## config.mk

```make
export PLATFORM = ihp-sg13g2
export DESIGN_NAME = bat_amateur_boot_loader
export DESIGN_NICKNAME = d
export VERILOG_FILES = /design/src/rtl/bat_amateur_pkg.sv /design/src/rtl/bat_amateur_seg_ctr.sv /design/src/rtl/bat_amateur_boot_loader.sv
export SDC_FILE = /design/constraint.sdc
export NUM_CORES = 1
export LEC_CHECK = 0
export BUFFER_PORTS_ARGS = -buffer_cell sg13g2_buf_2
export CORE_MARGIN = 30
export CORE_UTILIZATION = 50
export DETAILED_ROUTE_END_ITERATION = 10
export PLACE_DENSITY = 0.78
export SLEW_MARGIN = 0
export SYNTH_ARGS = -nofsm -noshare
export SYNTH_HDL_FRONTEND = slang
export SYNTH_HIERARCHICAL = 1
export SYNTH_SLANG_ARGS = --single-unit
```

## constraint.sdc

```tcl
create_clock -name CLK -period 1.8 [get_ports CLK]
set_input_delay 0.09 -clock CLK [delete_from_list [all_inputs] [get_ports CLK]]
set_output_delay 0.09 -clock CLK [all_outputs]
set_load 0.005 [all_outputs]
```

## src/rtl/bat_amateur_pkg.sv

```systemverilog
// Shared constants for the BatAmateur boot loader: RAM direction codes,
// loader state encoding and the segment terminator value.
package bat_amateur_pkg;

  localparam logic RAM_WRITE = 1'b0;
  localparam logic RAM_READ  = 1'b1;

  localparam int SEG_TERMINATOR = 0;

  typedef enum logic [3:0] {
    ST_IDLE    = 4'd0,
    ST_HDR_A   = 4'd1,
    ST_HDR_C   = 4'd2,
    ST_DATA    = 4'd3,
    ST_WRITE   = 4'd4,
    ST_VRD     = 4'd5,
    ST_VCMP    = 4'd6,
    ST_RELEASE = 4'd7,
    ST_ERR     = 4'd8
  } ld_state_e;

endpackage

```

## src/rtl/bat_amateur_seg_ctr.sv

```systemverilog
// Segment pointer/word-count pair: the pointer loads from the BASE header and
// the count from the COUNT header; both advance together on each stored word.
module bat_amateur_seg_ctr #(
  parameter int AW = 16,
  parameter int DW = 16
) (
  input  logic          clk,
  input  logic          rst_n,
  input  logic          load_base,
  input  logic [AW-1:0] base,
  input  logic          load_cnt,
  input  logic [DW-1:0] count,
  input  logic          step,
  output logic [AW-1:0] ptr,
  output logic          last
);

  logic [DW-1:0] cnt;

  always_ff @(posedge clk or negedge rst_n) begin
    if (!rst_n) begin
      ptr <= '0;
      cnt <= '0;
    end else begin
      // ptr wraps silently at the top of the address space
      if (load_base)
        ptr <= base;
      else if (step)
        ptr <= ptr + AW'(1);
      if (load_cnt)
        cnt <= count;
      else if (step)
        cnt <= cnt - DW'(1);
    end
  end

  assign last = (cnt == DW'(1));

endmodule

```

## src/rtl/bat_amateur_boot_loader.sv

```systemverilog
// Boot loader for the BatAmateur CPU: holds the CPU halted, streams a segmented
// image from a valid/ready source into RAM (optionally verified), then releases the bus.
module bat_amateur_boot_loader
  import bat_amateur_pkg::*;
#(
  parameter int DATA_WIDTH    = 16,
  parameter int ADDRESS_WIDTH = 16,
  parameter int VERIFY        = 0,
  parameter int AUTO_START    = 1
) (
  input  logic                     CLK,
  input  logic                     RESET,
  input  logic                     START,
  input  logic                     SRC_VALID,
  output logic                     SRC_READY,
  input  logic [DATA_WIDTH-1:0]    SRC_DATA,
  input  logic [DATA_WIDTH-1:0]    RAM_RDATA,
  output logic                     RAM_EN,
  output logic                     RAM_RW,
  output logic [ADDRESS_WIDTH-1:0] ADDRESS_BUS,
  output logic [DATA_WIDTH-1:0]    DATA_BUS,
  output logic                     BUS_OE,
  output logic                     HALT,
  output logic                     DONE,
  output logic                     ERROR,
  output logic [ADDRESS_WIDTH-1:0] ERR_ADDR
);

  localparam int DW = DATA_WIDTH;
  localparam int AW = ADDRESS_WIDTH;

  ld_state_e     state, state_d;
  logic          hs, ld_base, ld_cnt, step, latch_data, err_set, restart;
  logic [AW-1:0] ptr;
  logic          last;

  bat_amateur_seg_ctr #(.AW(AW), .DW(DW)) u_seg_ctr (
    .clk       (CLK),
    .rst_n     (RESET),
    .load_base (ld_base),
    .base      (SRC_DATA[AW-1:0]),
    .load_cnt  (ld_cnt),
    .count     (SRC_DATA),
    .step      (step),
    .ptr       (ptr),
    .last      (last)
  );

  // Next-state logic; the pointer step is folded into WRITE or VCMP
  always_comb begin
    state_d    = state;
    hs         = SRC_READY && SRC_VALID;
    ld_base    = 1'b0;
    ld_cnt     = 1'b0;
    step       = 1'b0;
    latch_data = 1'b0;
    err_set    = 1'b0;
    restart    = 1'b0;
    case (state)
      ST_IDLE:
        if (START || (AUTO_START != 0)) state_d = ST_HDR_A;
      ST_HDR_A:
        if (hs) begin
          ld_base = 1'b1;
          state_d = ST_HDR_C;
        end
      ST_HDR_C:
        if (hs) begin
          if (SRC_DATA == DW'(SEG_TERMINATOR)) begin
            state_d = ST_RELEASE;
          end else begin
            ld_cnt  = 1'b1;
            state_d = ST_DATA;
          end
        end
      ST_DATA:
        if (hs) begin
          latch_data = 1'b1;
          state_d    = ST_WRITE;
        end
      ST_WRITE:
        if (VERIFY != 0) begin
          state_d = ST_VRD;
        end else begin
          step    = 1'b1;
          state_d = last ? ST_HDR_A : ST_DATA;
        end
      ST_VRD:
        state_d = ST_VCMP;
      ST_VCMP:
        if (RAM_RDATA != DATA_BUS) begin
          err_set = 1'b1;
          state_d = ST_ERR;
        end else begin
          step    = 1'b1;
          state_d = last ? ST_HDR_A : ST_DATA;
        end
      ST_RELEASE, ST_ERR:
        if (START) begin
          restart = 1'b1;
          state_d = ST_HDR_A;
        end
      default:
        state_d = ST_IDLE;
    endcase
  end

  // Outputs are registered from the next state so they line up with the state they describe
  always_ff @(posedge CLK or negedge RESET) begin
    if (!RESET) begin
      state       <= ST_IDLE;
      SRC_READY   <= 1'b0;
      RAM_EN      <= 1'b0;
      RAM_RW      <= RAM_READ;
      ADDRESS_BUS <= '0;
      DATA_BUS    <= '0;
      BUS_OE      <= 1'b1;
      HALT        <= 1'b1;
      DONE        <= 1'b0;
      ERROR       <= 1'b0;
      ERR_ADDR    <= '0;
    end else begin
      state     <= state_d;
      SRC_READY <= (state_d == ST_HDR_A) || (state_d == ST_HDR_C) || (state_d == ST_DATA);
      RAM_EN    <= (state_d == ST_WRITE) || (state_d == ST_VRD);
      RAM_RW    <= (state_d == ST_WRITE) ? RAM_WRITE : RAM_READ;
      HALT      <= (state_d != ST_RELEASE);
      BUS_OE    <= (state_d != ST_RELEASE);
      DONE      <= (state_d == ST_RELEASE);
      ERROR     <= (state_d == ST_ERR);
      if ((state_d == ST_WRITE) || (state_d == ST_VRD))
        ADDRESS_BUS <= ptr;
      if (latch_data)
        DATA_BUS <= SRC_DATA;
      if (err_set)
        ERR_ADDR <= ptr;
      else if (restart)
        ERR_ADDR <= '0;
    end
  end

endmodule

```

==> run summary, run 1 <==
Status: complete, but fails checks
Failing checks: fanout limit
Area grow syn2layout: 22.23%
Placer Congestion: 0.5735
Drt first-iter violations: 232
ANT nets after route: 0
Clk buf depth: 2
Most common cell in the netlist: dfrbpq_1
DIE WIDTH: 187.0 µm
First-pass GRT wire length: 26.83 mm
WS Path Type: register to register
Port bufs: 90
Synth Net Count: 474
Layout Nets: 638
DRC Markers: 0
Core ar.: 0.01581 mm²
Grt ovf: 0
Slew @ Worst Pin: 0.2793 ns
Pre-Repair DR Iteration Count: 4
CTS sink cnt: 89
WL/cell: 30.45 µm
Antenna Diode Count: 0
Final Skew: 0.004305 ns
Cells after Synth: 438
Grt Metal4 use: 0.0006457
Detailed-route via count: 3787
Design Area, Final: 0.009858 mm²
Vias in the first global route: 3779
CP Capture Type: register
Internal reg-to-reg setup slack: 0.002 ns
Share of cells above drive strength 1: 0.2158
Synth cell types: 29
CP Launch Type: register
Clock transition at path regs: 0.04 ns
Synthesized flop and latch total: 89
Die area: 0.03497 mm²
CTS buffer count: 17
Grt Metal3 use: 0.1163
Max-fanout violation count: 1
Fmax: 556.2 MHz
Max VDD drop: 14800 µV
Yosys top cell by area: dfrbpq_1
Final Max Slew Viols: 0
Period utilization: 0.9988
IO Pins: 91
Vias per inst: 6.239
Share of the synthesized area in the top cell type: 0.5406
P per Cell Area: 775.1 mW/mm²
Row count: 33
Die Height: 187.0 µm
Yosys warnings: 4
Slew HR: 0.8886
XOR/XNOR share of the synthesized area: 0.06299
Setup TNS: 0 ns
Cell Area, Placed: 0.009016 mm²
Commonest cells in the netlist: 89 x dfrbpq_1, 46 x o21ai_1, 40 x nand2_1
CP Max Fanout: 4
Initial antenna violation count: 0
Clock latency on the worst-skew pair: 0.34 ns
RSZ-0062 raised after global routing: yes
Data arrival, critical path: 2.02 ns
Min Clock Period, post-route: 1.798 ns
Global routing usage on Metal2: 0.1674
Setup-failing EPs final: 0
GRT busiest layer: Metal2
Compound-gate portion of the synthesized area: 0.07422
Initial Utilization: 0.5102
Mapped cell area: 0.008065 mm²
FF-to-FF Start: DATA_BUS[14]
Num tapcells: 0
Final HPWL DP: 14.09 mm
Final WL: 18.48 mm
Finished Core Util: 0.6236
Seq/Total Area, Yosys: 0.5406
Worst Path Required: 2.02 ns
CTS tree: built
MaxCap Viol Count: 0
Leak pwr: 436.8 nW
Worst r2r dst: u_seg_ctr/ptr[11]
Largest net degree at the start of global routing: 17
CTS root buf: buf_4
Simple-gate share of the synthesized area: 0.1773
Fillcell total: 789
Final hold violations: 0
Worst Hold Class: input port to asynchronous set/reset pin
Top_reg_cell synth: dfrbpq_1
Tot Pwr: 7.641 mW
Avg Inst Size Synth: 18.41 µm²
Total GRT Usage: 0.06971
Main combinational cell family by area after synthesis: simple AND/OR/NAND/NOR gates
Reg2reg path depth: 10
Mux cell area share after synthesis: 0.08324
Worst hold slack: 0.1101 ns
H-Tree Depth: 4
Synth area leaders: dfrbpq_1 54%, mux2_1 8.3%, o21ai_1 5.2%
## power breakdown
part	internal, mW	switching, mW	total, mW
combinational	1.09	0.994	2.08
sequential	3.89	0.490	4.38
clock	0.682	0.496	1.18
## critical path: stages (launching register included)
cell,delay [ns]
dfrbpq_2,0.20
xor2_1,0.11
nor4_2,0.19
nand4_1,0.14
buf_2,0.12
a21oi_2,0.11
nand4_1,0.20
buf_2,0.14
nor4_2,0.15
mux2_1,0.20
a21o_1,0.11
## timing repair
action | in CTS | in global routing
hold buffers | 17 | 0
pin swaps | 2 | 8
resized for setup | 4 | 10
endpoints found under the setup margin | 23 | 20
cloned | 0 | 0
setup buffers | 2 | 4
endpoints found under the hold margin | 42 | 0
## cell type report
| cell class | count | area [µm²] | area share |
|---|---|---|---|
| clock buffers | 17 | 391.9 | 0.03976 |
| inverters | 37 | 201.4 | 0.02043 |
| clock inverters | 7 | 38.10 | 0.003865 |
| flip-flops and latches | 89 | 4364 | 0.4427 |
| multi-input cells | 289 | 3286 | 0.3333 |
| repair buffers | 168 | 1577 | 0.1599 |
## cell families after synthesis
kind of cell	Yosys count
simple gates	154
buf+inv	60
flops	89
mux	37
compound gates	63
xor+xnor	35
## how the worst max path moves through the flow
stage	start	endpoint	slack (ns)	cells after the start
final	DATA_BUS[14]	u_seg_ctr/ptr[11]	0.002	10
after global routing	DATA_BUS[14]	u_seg_ctr/ptr[11]	-0.11	10
after CTS	DATA_BUS[5]	u_seg_ctr/ptr[11]	0.05	10
after detailed placement	DATA_BUS[12]	u_seg_ctr/ptr[15]	-0.15	8
after global placement	DATA_BUS[12]	u_seg_ctr/ptr[10]	0.02	8
after floorplan	DATA_BUS[10]	u_seg_ctr/ptr[14]	0.09	9
## cell usage in the layout (no fill, tap or decap)
cell	netlist	routed
buf_1	12	50
nor2_1	14	14
nand2b_1	3	3
a21oi_2	0	1
or4_1	8	8
buf_8	6	17
a21oi_1	8	7
dfrbpq_2	0	2
dfrbpq_1	89	87
nand3b_1	3	3
inv_1	37	44
dlygate4sd3_1	0	17
nand4_1	8	8
a21o_1	4	4
nor4_1	17	11
xnor2_1	17	17
buf_4	4	2
nor3_2	1	2
and3_1	3	3
a22oi_1	4	4
nor2b_1	7	7
or2_1	4	4
nand2_1	40	40
nor3_1	13	12
buf_2	1	99
and2_1	2	2
nor4_2	1	7
a21o_2	1	1
mux2_1	37	37
xor2_1	18	18
o21ai_1	46	46
nand3_1	30	30
## per-layer routing
metal	vias up	wire length [µm]
Metal1	1927	-
Metal2	1747	9123
Metal3	113	8788
Metal4	0	571
Metal5	-	0
## flip-flops by register name, indices dropped and copies added (netlist names)
| signal | flops |
|---|---|
| ERROR | 1 |
| RAM_EN | 1 |
| HALT | 1 |
| DATA_BUS | 16 |
| ERR_ADDR | 16 |
| DONE | 1 |
| SRC_READY | 1 |
| ADDRESS_BUS | 16 |
| RAM_RW | 1 |
| state | 3 |
| u_seg_ctr/cnt | 16 |
| u_seg_ctr/ptr | 16 |
## per-stage QoR
stage               std cells  worst slack, ns
detailed placement        560          -0.1488
finish                    607         0.002159
global placement          560          0.02154
global route              607          -0.1127
floorplan                 438          0.09105
CTS                       603          0.05200
Note: power is estimated with default switching activity, not from simulation.
==> inputs of run 2 (changes only) <==
Settings changed: MAX_ROUTING_LAYER from default to Metal4, SLEW_MARGIN 0 to 20.
==> run 2 against run 1 <==
- the flow finishes with violations (fanout limit, setup timing)
- non-clock buffer count grew 3
- clock skew grew 0.0057 ns
- global-route usage grew 2.7 points
- flip-flop and latch count is the same
- hold slack lost 0.0092 ns
- sequential power is essentially flat
- combinational power is essentially flat
- largest power group unchanged
- critical path depth is the same
- setup slack lost 0.0081 ns
- cell area grew 0.39%
==> run summary, run 2 (same netlist as run 1, synthesis figures left out) <==
Status: complete, but fails checks
Failing checks: fanout limit, setup timing
WL/cell: 30.24 µm
CTS root buf: buf_4
CP Capture Type: register
Largest stage delay on the critical path: 0.22 ns
ANT nets after route: 0
Initial Utilization: 0.5102
Wl on Metal2: 8.910 mm
CTS sink cnt: 89
WS Path Type: register to register
DRC Markers: 0
Slowest CP cell: or4_1
Worst Path Required: 2.00 ns
Pre-CTS WS: -0.1488 ns
Commonest non-fill, non-tap cell in the layout: buf_2
Slew @ Worst Pin: 0.2705 ns
Clock transition at path regs: 0.04 ns
First-pass GRT wire length: 26.93 mm
Max-fanout violation count: 1
Metal3 WL post-DR: 8.776 mm
Most frequent cells in the layout: 99 x buf_2, 84 x dfrbpq_1, 53 x buf_1
Max VDD drop: 13590 µV
Period utilization: 1.003
Final Max Slew Viols: 0
Die area: 0.03497 mm²
Final Skew: 0.009962 ns
Slew HR: 0.8921
Data arrival, critical path: 2.01 ns
Fmax: 553.7 MHz
Final HPWL DP: 14.09 mm
MaxCap Viol Count: 0
Final worst setup slack: -0.005917 ns
Largest net degree at the start of global routing: 17
Seq. cell area: 0.004369 mm²
Port bufs: 90
IO Pins: 91
Vias per inst: 6.362
Finished Core Util: 0.6260
Detailed-route via count: 3881
Fillcell total: 782
Final hold violations: 0
CP Launch Type: register
Final WL: 18.45 mm
Vias in the first global route: 3805
Setup TNS: -0.005917 ns
Total GRT Usage: 0.09674
Worst Hold Class: input port to asynchronous set/reset pin
CTS buffer count: 17
RSZ-0062 raised after global routing: yes
Leak pwr: 435.8 nW
DIE WIDTH: 187.0 µm
Min Clock Period, post-route: 1.806 ns
Placer Congestion: 0.7189
Core ar.: 0.01581 mm²
Area grow syn2layout: 22.70%
Clk buf depth: 2
Area of the multi-input gates: 0.003297 mm²
Metal4 WL: 759 µm
CP Max Fanout: 4
Setup-failing EPs final: 1
Die Height: 187.0 µm
Drt first-iter violations: 211
Layout Nets: 641
Pre-Repair DR Iteration Count: 4
H-Tree Depth: 4
Grt ovf: 0
Placed cells: 560
CTS tree: built
Worst hold slack: 0.1010 ns
P per Cell Area: 775.0 mW/mm²
Initial antenna violation count: 0
Antenna Diode Count: 0
Crit-path cells: xor2_1 -> nor4_2 -> nand4_1 -> buf_2 -> a21oi_2 -> nand4_1 -> buf_2 -> or4_1 -> o21ai_1 -> nand3_1
Row count: 33
Finished Layout Cells: 610
Share of cells above drive strength 1: 0.2213
Clock latency on the worst-skew pair: 0.34 ns
Num tapcells: 0
run 2: cell count changes in the layout (fill, tap and decap cells not counted), sizes merged:
cell  delta
buf      +3
run 2: per-layer routing:
metal | GRT usage | vias up | share of wire
Metal5 | - | - | 0
Metal4 | 0.0006457 | 0 | 0.041
Metal3 | 0.1170 | 131 | 0.48
Metal2 | 0.1669 | 1827 | 0.48
Metal1 | - | 1923 | -
run 2: timing repair:
| item | CTS | global route |
|---|---|---|
| hold buffers | 17 | 0 |
| endpoints found under the setup margin | 23 | 21 |
| resized for setup | 4 | 14 |
| pin swaps | 2 | 6 |
| endpoints found under the hold margin | 42 | 0 |
| cloned | 0 | 0 |
| setup buffers | 2 | 7 |
run 2: per-stage QoR:
stage | area (µm²) | total power [mW]
after detailed placement | 9016 | 6.425
after floorplan | 8065 | 5.534
after global routing | 9896 | 8.054
final | 9896 | 7.669
after global placement | 9016 | 6.331
after CTS | 9778 | 7.644
run 2: final timing paths:
path,from,end,slack (ns),cells past startpoint
max reg2reg,DATA_BUS[12],u_seg_ctr/ptr[14],-0.006,10
max,DATA_BUS[12],u_seg_ctr/ptr[14],-0.006,10
max in group asynchronous,RESET,DATA_BUS[7],1.19,4
min reg2reg,ERR_ADDR[9],ERR_ADDR[9],0.29,2
min in group CLK,SRC_VALID,u_seg_ctr/ptr[10],0.16,4
min,RESET,u_seg_ctr/cnt[12],0.10,2
run 2: layout make-up:
| type | count | area share |
|---|---|---|
| clock buffer | 17 | 0.03960 |
| clock inverter | 7 | 0.003850 |
| inverter | 37 | 0.02035 |
| multi-input combinational | 289 | 0.3331 |
| sequential | 89 | 0.4415 |
| timing repair buffer | 171 | 0.1615 |
run 2: power breakdown:
part           switching, mW  total [mW]  internal [mW]
registers              0.488        4.39           3.90
clock network          0.492        1.17          0.681
logic                   1.01        2.11           1.10
total                   1.99        7.67           5.68
run 2: critical path: cells and delay by family (launching register included):
kind	cells	cell delay (ns)
XOR/XNOR	1	0.11
flip-flops	1	0.20
AND/OR/NAND/NOR	5	0.82
buffers and inverters	2	0.27
AO/OA/AOI/OAI	2	0.26
